--- src/rtl/seq_feeder_pkg.sv ---
// rtl/seq_feeder_pkg.sv - shared widths and FSM state encoding for the sequence feeder
package seq_feeder_pkg;

   // Base encoding width shared by query and target streams
   localparam int BP_WIDTH   = 2;
   // Width of PE_end; a query holds 1..2^LOG_N bases
   localparam int LOG_N      = 4;
   // Width of the target length and issue counters
   localparam int TLEN_WIDTH = 16;

   // Job sequencing states, 3-bit encoding
   typedef enum logic [2:0] {
      ST_IDLE     = 3'd0,
      ST_NEWSEQ   = 3'd1,
      ST_LOAD_S   = 3'd2,
      ST_STREAM_T = 3'd3,
      ST_WAIT_TB  = 3'd4,
      ST_ACK      = 3'd5
   } state_e;

endpackage

--- src/rtl/bp_skid_buffer.sv ---
// rtl/bp_skid_buffer.sv - two-entry base FIFO that absorbs one cycle of downstream stall slip
module bp_skid_buffer #(
   parameter int W = 2
) (
   input  logic         clk,
   input  logic         rst_ni,
   input  logic         push_i,
   input  logic [W-1:0] push_data_i,
   input  logic         pop_i,
   output logic [W-1:0] pop_data_o,
   output logic         full_o,
   output logic         empty_o
);

   logic [W-1:0] ent0_q;
   logic [W-1:0] ent1_q;
   logic [1:0]   cnt_q;
   logic         push_eff;
   logic         pop_eff;

   // Requests against a full/empty buffer are dropped here so callers cannot corrupt the count
   assign push_eff   = push_i & (cnt_q != 2'd2);
   assign pop_eff    = pop_i & (cnt_q != 2'd0);
   assign full_o     = (cnt_q == 2'd2);
   assign empty_o    = (cnt_q == 2'd0);
   assign pop_data_o = ent0_q;

   // Entry 0 is always the head; a pop shifts entry 1 forward
   always_ff @(posedge clk or negedge rst_ni) begin
      if (!rst_ni) begin
         ent0_q <= '0;
         ent1_q <= '0;
         cnt_q  <= 2'd0;
      end else begin
         if (push_eff && !pop_eff) begin
            if (cnt_q == 2'd0) begin
               ent0_q <= push_data_i;
            end else begin
               ent1_q <= push_data_i;
            end
            cnt_q <= cnt_q + 2'd1;
         end else if (pop_eff && !push_eff) begin
            ent0_q <= ent1_q;
            cnt_q  <= cnt_q - 2'd1;
         end else if (pop_eff && push_eff) begin
            // Only reachable with exactly one entry held: replace the head in place
            ent0_q <= push_data_i;
         end
      end
   end

endmodule

--- src/rtl/seq_feeder.sv ---
// rtl/seq_feeder.sv - host-to-DP job transmitter: new_seq, query load, target stream, traceback close
module seq_feeder
   import seq_feeder_pkg::*;
#(
   parameter int BP_W   = BP_WIDTH,
   parameter int LOGN   = LOG_N,
   parameter int TLEN_W = TLEN_WIDTH
) (
   input  logic              clk,
   input  logic              reset_i,
   input  logic              job_start,
   input  logic [LOGN-1:0]   job_s_len,
   input  logic [TLEN_W-1:0] job_t_len,
   input  logic [BP_W-1:0]   s_data,
   input  logic              s_valid,
   output logic              s_ready,
   input  logic [BP_W-1:0]   t_data,
   input  logic              t_valid,
   output logic              t_ready,
   output logic [BP_W-1:0]   S,
   output logic              s_update,
   output logic              new_seq,
   output logic [LOGN-1:0]   PE_end,
   output logic [BP_W-1:0]   T,
   output logic              valid,
   input  logic              busy,
   input  logic              done,
   output logic              ack,
   output logic              job_busy,
   output logic              job_err
);

   localparam logic [LOGN-1:0]   S_ONE = LOGN'(1);
   localparam logic [TLEN_W-1:0] T_ONE = TLEN_W'(1);

   state_e            state_q;
   state_e            state_d;
   logic [LOGN-1:0]   pe_end_q;
   logic [LOGN-1:0]   s_cnt_q;
   logic [TLEN_W-1:0] t_len_q;
   logic [TLEN_W-1:0] t_acc_q;
   logic [TLEN_W-1:0] t_iss_q;
   logic [BP_W-1:0]   s_q;
   logic [BP_W-1:0]   t_q;
   logic              s_upd_q;
   logic              valid_q;
   logic              err_q;
   logic [BP_W-1:0]   skid_head;
   logic              skid_full;
   logic              skid_empty;
   logic              start_ok;
   logic              s_hs;
   logic              t_hs;
   logic              pop;
   logic              s_last;
   logic              t_last;

   assign start_ok = job_start & (state_q == ST_IDLE) & (job_t_len != '0);
   assign s_hs     = s_valid & s_ready;
   assign t_hs     = t_valid & t_ready;
   // busy is the DP's registered view, so the base issued as it rises is still taken
   assign pop      = (state_q == ST_STREAM_T) & ~skid_empty & ~busy;
   assign s_last   = s_hs & (s_cnt_q == pe_end_q);
   assign t_last   = pop & (t_iss_q == (t_len_q - T_ONE));

   assign S        = s_q;
   assign s_update = s_upd_q;
   assign T        = t_q;
   assign valid    = valid_q;
   assign PE_end   = pe_end_q;
   assign job_err  = err_q;

   bp_skid_buffer #(
      .W (BP_W)
   ) u_skid (
      .clk         (clk),
      .rst_ni      (reset_i),
      .push_i      (t_hs),
      .push_data_i (t_data),
      .pop_i       (pop),
      .pop_data_o  (skid_head),
      .full_o      (skid_full),
      .empty_o     (skid_empty)
   );

   // State register
   always_ff @(posedge clk or negedge reset_i) begin
      if (!reset_i) begin
         state_q <= ST_IDLE;
      end else begin
         state_q <= state_d;
      end
   end

   // Next-state and phase-qualified handshake/pulse outputs
   always_comb begin
      state_d  = state_q;
      new_seq  = 1'b0;
      s_ready  = 1'b0;
      t_ready  = 1'b0;
      ack      = 1'b0;
      job_busy = (state_q != ST_IDLE);
      case (state_q)
         ST_IDLE: begin
            if (start_ok) begin
               state_d = ST_NEWSEQ;
            end
         end
         ST_NEWSEQ: begin
            new_seq = 1'b1;
            state_d = ST_LOAD_S;
         end
         ST_LOAD_S: begin
            s_ready = 1'b1;
            if (s_last) begin
               state_d = ST_STREAM_T;
            end
         end
         ST_STREAM_T: begin
            // Never take more target bases from the host than the job length
            t_ready = ~skid_full & (t_acc_q != t_len_q);
            if (t_last) begin
               state_d = ST_WAIT_TB;
            end
         end
         ST_WAIT_TB: begin
            if (done) begin
               state_d = ST_ACK;
            end
         end
         ST_ACK: begin
            ack     = 1'b1;
            state_d = ST_IDLE;
         end
         default: begin
            state_d = ST_IDLE;
         end
      endcase
   end

   // Job lengths, base counters and the registered S/T ports toward the DP
   always_ff @(posedge clk or negedge reset_i) begin
      if (!reset_i) begin
         pe_end_q <= '0;
         s_cnt_q  <= '0;
         t_len_q  <= '0;
         t_acc_q  <= '0;
         t_iss_q  <= '0;
         s_q      <= '0;
         t_q      <= '0;
         s_upd_q  <= 1'b0;
         valid_q  <= 1'b0;
      end else begin
         if (start_ok) begin
            pe_end_q <= job_s_len;
            t_len_q  <= job_t_len;
            s_cnt_q  <= '0;
            t_acc_q  <= '0;
            t_iss_q  <= '0;
         end else if (state_q == ST_ACK) begin
            pe_end_q <= '0;
         end
         if (s_hs) begin
            s_cnt_q <= s_cnt_q + S_ONE;
         end
         if (t_hs) begin
            t_acc_q <= t_acc_q + T_ONE;
         end
         if (pop) begin
            t_iss_q <= t_iss_q + T_ONE;
         end
         s_upd_q <= s_hs;
         s_q     <= s_hs ? s_data : '0;
         valid_q <= pop;
         t_q     <= pop ? skid_head : '0;
      end
   end

   // Sticky error: bad length or overlapping start; any accepted start clears it
   always_ff @(posedge clk or negedge reset_i) begin
      if (!reset_i) begin
         err_q <= 1'b0;
      end else if (job_start) begin
         if (state_q != ST_IDLE) begin
            err_q <= 1'b1;
         end else begin
            err_q <= (job_t_len == '0);
         end
      end
   end

endmodule
--- config.mk ---
export PLATFORM = ihp-sg13g2
export DESIGN_NAME = seq_feeder
export DESIGN_NICKNAME = d
export VERILOG_FILES = /design/src/rtl/seq_feeder_pkg.sv /design/src/rtl/bp_skid_buffer.sv /design/src/rtl/seq_feeder.sv
export SDC_FILE = /design/constraint.sdc
export NUM_CORES = 1
export LEC_CHECK = 0
export BUFFER_PORTS_ARGS = -buffer_cell sg13g2_buf_2
export CAP_MARGIN = 10
export CORE_MARGIN = 22
export CORE_UTILIZATION = 54
export DETAILED_ROUTE_END_ITERATION = 8
export PLACE_DENSITY = 0.83
export REMOVE_ABC_BUFFERS = 1
export SLEW_MARGIN = 5
export SYNTH_ARGS = -nofsm -noshare
export SYNTH_HDL_FRONTEND = slang
export SYNTH_SLANG_ARGS = --single-unit
export TNS_END_PERCENT = 30
--- constraint.sdc ---
create_clock -name clk -period 1.3 [get_ports clk]
set_clock_uncertainty 0.05 [all_clocks]
set_input_delay 0.13 -clock clk [delete_from_list [all_inputs] [get_ports clk]]
set_output_delay 0.13 -clock clk [all_outputs]
set_load 0.05 [all_outputs]
Yosys cells after proc, flatten, opt, wreduce, memory -nomap -nowiden. Cells that the tools add are included.

Memory bits (writable): 0. Output and inout port bits: 16. Register bits after elaboration: 72. Memories: 0. Memory bits (read-only): 0. Bits in latches: 0.

Bitwise logic cells: 14. $add $sub $neg: 6. Mux-type cells: 25. Shift-type cells: 0. Equal/unequal tests: 15. Reductions and logical operators: 20. Multiply operators: 0. Div/mod/pow operators: 0. $lt $le $gt $ge: 0.

Operator list (count): $mux 16 (3); $add 16x1->16 const B (2); $eq 16x16->1 (1); $logic_not 16->1 (1); $mux 2 (8); $mux 4 (4); $ne 16x16->1 (1); $reduce_bool 16->1 (1); $sub 16x1->16 const B (1); $pmux 3 s5 (1); $mux 3 (4); $ne 2x2->1 const B (6); $reduce_bool 2->1 (6); $and 1x1->1 (11); $eq 3x2->1 const B (2); $eq 3x3->1 const B (2); $reduce_bool 3->1 (2); $mux 1 (5); $add 4x1->4 const B (1); $eq 4x4->1 (1); $reduce_and 2->1 (2); $reduce_and 4->1 (1); $eq 3x1->1 const B (1); $logic_and 1x1->1 (3); other kinds (7) (10).

Depth between registers and ports, before layout.
Depth after elaboration: 10. Mapped depth: 9. Mapped depth without buffers: 7.

By module. From an unflattened synthesis, not the netlist that was laid out.

Cells, all modules: 461. Area total of the unflattened synthesis: 7671.2 um^2.

By module, submodules not included: seq_feeder (cells an instance 423, area each 7047.1 um^2, times used 1); bp_skid_buffer (cells an instance 38, area each 624.2 um^2, times used 1).

Least setup slack after synthesis. OpenSTA, ideal clock, no wires.

Kind: reg2reg. Start: reg t_acc_q[1]. End: reg t_acc_q[15]. Required time: 1.128 ns. Setup slack: -0.085 ns. Stages on the path, launching flop included: 10. Arrival: 1.213 ns. Cells stage by stage: dfrbpq_1 buf_8 and4_1 buf_8 nand4_1 buf_4 nor2_2 nand4_1 nor3_2 mux2_1.

Longest elaborated chain between the ends: 5. Elaborated cells on any way between the ends: 7. Those cells by class: add/sub (1); eq/ne (1); mux (2); bitwise (2); reduce/logical (1).

RTL lines: from (decl) (line seq_feeder.sv:41) `logic [TLEN_W-1:0] t_acc_q;`; from (signal assigned) (line seq_feeder.sv:167) `t_acc_q <= t_acc_q + T_ONE;`; parallel branches: the longest is 5 deep, another holds $add 16x1->16.

Several ways; the timed one is not identified. A chain may end at the register's enable or synchronous reset.

Worst setup path in the final report.
Start: reg t_len_q[4]. End: reg t_acc_q[11].

Longest elaborated chain between the ends: 5. Elaborated cells on any way between the ends: 6. Those cells by class: eq/ne (1); mux (2); bitwise (2); reduce/logical (1).

RTL lines: from (decl) (line seq_feeder.sv:40) `logic [TLEN_W-1:0] t_len_q;`; from (signal assigned) (line seq_feeder.sv:156) `t_len_q <= job_t_len;`; $ne 16x16->1 (*) (line seq_feeder.sv:121) `t_ready = ~skid_full & (t_acc_q != t_len_q);`; $and 1x1->1 (*) (line seq_feeder.sv:121); $mux 1 (*) (line seq_feeder.sv:103) `case (state_q)`; $and 1x1->1 (*) (line seq_feeder.sv:60) `assign t_hs = t_valid & t_ready;`; $mux 16 / $reduce_bool 2->1 (equally long branches).

Mark *: on every way between the ends. The rest lies on a longest branch, timed or not.

==> results.md <==
| Step | Result | Reported |
|---|---|---|
| run status | Outcome | complete, but fails checks |
| run status | Violations in the final reports | max-fanout violations, negative setup slack |
| sta | Pins over their fanout limit | 1 |
| critical path | Worst-path fanout max | 5 |
| synth | Syn Std Cell Area | 7983 um2 |
| place | Estimated wirelength of the detail-placed design | 12170 um |
| critical path | Nature of the critical path endpoint | flop |
| power and ir drop | Reported leakage power | 346.5 nW |
| critical path | Worst r2r src | t_len_q[4]$_DFFE_PN0P_ |
| finish | Post-layout instance area | 10050 um2 |
| synth | Share of the synthesized area in the top cell type | 0.4418 |
| finish | Fraction of layout cells with a size suffix above 1 | 0.2296 |
| critical path | Worst Setup Start Kind | flop |
| synth | Seq cells post-synth | 72 |
| route | Metal4 Routed Length | 2011 um |
| cts | Number of buffers created by CTS | 17 |
| finish | Net count, final | 687 |
| critical path | Worst Path Class, Setup | flop to flop |
| floorplan | Die span in y | 165.6 um |
| cts | H-tree level count | 4 |
| finish | Register area | 3549 um2 |
| min path | Endpoint of the worst hold path | t_len_q[6]$_DFFE_PN0P_ |
| critical path | Cell family with most CP delay | simple AND/OR/NAND/NOR gates |
| sta | Post-route setup TNS | -3.417 ns |
| cts | Register clock-pin slew on the reported worst setup and hold paths | 0.03 ns |
| critical path | Delay of the slowest cell on the worst path | 0.21 ns |
| critical path | Critical-path top delay cell | dfrbpq_2 |
| sta | Max Fclk | 0.6776 GHz |
| route | Metal2 wire length | 10080 um |
| cts | Clock Root Buffer | buf_4 |
| critical path | Levels on crit path | 9 |
| route | Violation count after the first detailed-route iteration | 339 |
| cts | Maximum number of buffers from clock root to sink | 2 |
| floorplan | Count of inserted tapcells | 0 |
| global routing | Wire length of the first global-routing pass | 26660 um |
| sta | Max transition margin | 0.9094 |
| min path | Instance count along the most critical hold path | 3 |
| sta | Setup repair after global routing missed its margin | yes |
| sta | # setup viols final | 26 |
| critical path | Cell occurring most often along the worst timing path | buf_8 |
| finish | Antenna cells | 0 |
| route | DRT Wirelength | 18630 um |
| global routing | Vias in the first global route | 4001 |
| synth | Share of the yosys chip area belonging to registers | 0.4418 |
| place | Cell area after placement | 8869 um2 |
| floorplan | Effective utilization at floorplan | 0.5610 |
| cts | Clock latency reported for the late side of the worst-skew pair | 0.34 ns |
| synth | Number of warnings printed during yosys synthesis | 1 |
| route | Avg Vias per Cell | 6.711 |
| synth | Synthesized area per cell | 16.56 um2 |
| place | Placer's final routability congestion estimate | 0.4808 |
| sta | Count of final max-slew check failures | 0 |
| critical path | Worst path cell trace | xor2_1, nor4_2, nand4_1, buf_1, nand3_1, buf_8, buf_8, mux2_1, a21o_1 |
| place | # port buffers | 46 |
| floorplan | Die area | 27420 um2 |
| power and ir drop | Worst-case vdd ir drop | 8985 uV |
| place | Pre-CTS setup slack | -0.1892 ns |
| global routing | Global-route total usage across every layer | 0.08654 |
| route | Detailed-route wire length per cell | 28.13 um |
| sta | Worst Tran Pin Value | 0.2271 ns |
| critical path | R2R cell count | 9 |
| power and ir drop | Final Power | 0.006405 W |
| cts | CTS tree | built |
| floorplan | Die extent in x | 165.6 um |
| synth | Cells after Synth | 482 |
| job | Max-cap violation count | 0 |
| route | Metal3 Wirelength | 6534 um |
| floorplan | Count of boundary I/O pins | 47 |
| sta | Final number of hold-violating endpoints | 0 |
| sta | Post-route worst setup slack | -0.1759 ns |
| critical path | Buf+Inv Stages, Crit Path | 3 |
| critical path | Worst EP required | 1.47 ns |
| min path | Worst Min Path Start | job_t_len[6] |
| floorplan | Placeable core region | 14230 um2 |
| power and ir drop | PD cells | 637.2 nW/um2 |
| synth | Cell types with the largest area share after synthesis | dfrbpq_1, mux2_1, xor2_1 |
| route | Final antenna-violating net count | 0 |
| route | Remaining design rule violation count | 0 |
| route | Number of vias after detailed routing | 4443 |
| floorplan | Number of standard-cell rows in the floorplan | 31 |
| global routing | Pin count of the biggest net entering global routing | 17 |
| synth | Number of different library cells in the post-synthesis netlist | 32 |
| finish | Filler cell count in the final layout | 598 |
| critical path | Data arrival time of the critical path | 1.65 ns |
| critical path | Slack of the worst reg-to-reg path | -0.18 ns |
| sta | Fin crit share | 1.135 |
| route | Pre-Repair DR Iteration Count | 5 |
| global routing | Remaining global-route overflow | 0 |
| sta | Post-route minimum period | 1.476 ns |
| min path | Hold Path Class | input pin to flop |
| critical path | Reg2Reg Capture Point | t_acc_q[11]$_DFFE_PN0P_ |
| global routing | Number of antenna violations at the first check in global routing | 0 |
| finish | Multi-input logic area | 3852 um2 |
| synth | Yosys top cell by area | dfrbpq_1 |
| finish | Area delta synth->final | 25.91% |
| cts | Clock sink count | 72 |
[stage by stage]
| stage | instances | util | hold WS [ns] |
|---|---|---|---|
| after floorplan | 435 | - | 0.1665 |
| after global placement | 607 | 0.6232 | 0.2096 |
| after detailed placement | 607 | 0.6232 | 0.2178 |
| after CTS | 659 | 0.6923 | 0.002033 |
| after global routing | 662 | 0.7064 | -0.002786 |
| final | 662 | 0.7064 | 0.01040 |
[logic make-up after synthesis]
logic type / synth area share
simple gates: 0.2364
compound gates: 0.09500
flops: 0.4418
buf+inv: 0.09182
xor+xnor: 0.06000
mux: 0.07500
[power breakdown]
part	total, W	switching, W	internal, W
combinational	0.00133	0.000685	0.000645
sequential	0.00351	0.000144	0.00337
clock	0.00156	0.000618	0.000946
[synth_stat cells, drive strengths merged]
cell type  count
a21o          15
a21oi         26
a221oi         4
a22oi          1
and2          14
and3           3
and4           9
buf           47
dfrbpq        72
inv           24
mux2          33
nand2         33
nand2b        12
nand3         26
nand3b         1
nand4         14
nor2          28
nor2b         12
nor3          12
nor4          19
o21ai         29
or2            7
or3            3
or4            5
xnor2          8
xor2          25
[area by class of cell]
type,count,share of cell area
clock buffers,17,0.03899
clock inverters,8,0.004332
flip-flops and latches,72,0.3531
repair buffers,202,0.2065
inverters,24,0.01390
multi-input cells,339,0.3832
[registers in the layout (all words and copies together), names as in the netlist]
| signal | flops |
|---|---|
| s_update | 1 |
| t_len_q | 16 |
| t_iss_q | 16 |
| state_q | 3 |
| u_skid.cnt_q | 2 |
| job_err | 1 |
| T | 2 |
| t_acc_q | 16 |
| s_cnt_q | 4 |
| u_skid.ent1_q | 2 |
| valid | 1 |
| u_skid.pop_data_o | 2 |
| PE_end | 4 |
| S | 2 |
[worst register-to-register path: stages, from the launching register on]
cell and delay (ns):
dfrbpq_2 0.21, xor2_1 0.12, nor4_2 0.15, nand4_1 0.16, buf_1 0.11, nand3_1 0.09, buf_8 0.11, buf_8 0.07
mux2_1 0.17, a21o_1 0.12
[worst max path at each step]
| stage | start | slack (ns) | end |
|---|---|---|---|
| final | t_len_q[4]$_DFFE_PN0P_ | -0.18 | t_acc_q[11]$_DFFE_PN0P_ |
| after global routing | t_len_q[14]$_DFFE_PN0P_ | -0.26 | u_skid.cnt_q[1]$_DFFE_PN0P_ |
| after CTS | t_len_q[6]$_DFFE_PN0P_ | -0.13 | t_ready |
| after global placement | t_len_q[0]$_DFFE_PN0P_ | -0.12 | state_q[2]$_DFFE_PN0P_ |
| after floorplan | state_q[1]$_DFFE_PN0P_ | -0.75 | t_acc_q[14]$_DFFE_PN0P_ |
| after detailed placement | t_acc_q[1]$_DFFE_PN0P_ | -0.19 | t_acc_q[14]$_DFFE_PN0P_ |
[placed cells by master, fill, tap and decap left out, types with 13 or more instances in the layout]
cell type      Yosys  final
inv_1             24     27
nand2_1           33     29
dfrbpq_1          72     60
xor2_1            25     25
mux2_1            33     33
a21oi_1           26     26
nor2_1            27     25
nand4_1           14     14
buf_1             12     87
o21ai_1           29     29
buf_2             17     73
and2_1            14     13
a21o_1            15     15
buf_8             11     31
dlygate4sd3_1      0     20
nand3_1           26     26
[routing by layer]
layer / vias up / part of all wire / GRT usage
Metal5: - / 0 / 0
Metal4: 0 / 0.11 / 0.009309
Metal3: 297 / 0.35 / 0.1111
Metal2: 2068 / 0.54 / 0.2431
Metal1: 2078 / - / -
[what timing repair did]
item | 4_1_cts | 5_1_grt
setup buffers | 8 | 2
endpoints found under the setup margin | 40 | 49
hold buffers | 19 | 1
pin swaps | 20 | 22
hold endpoints to repair | 22 | 1
gates resized for setup | 30 | 35
No activity file was read; power rests on OpenSTA's default activity.
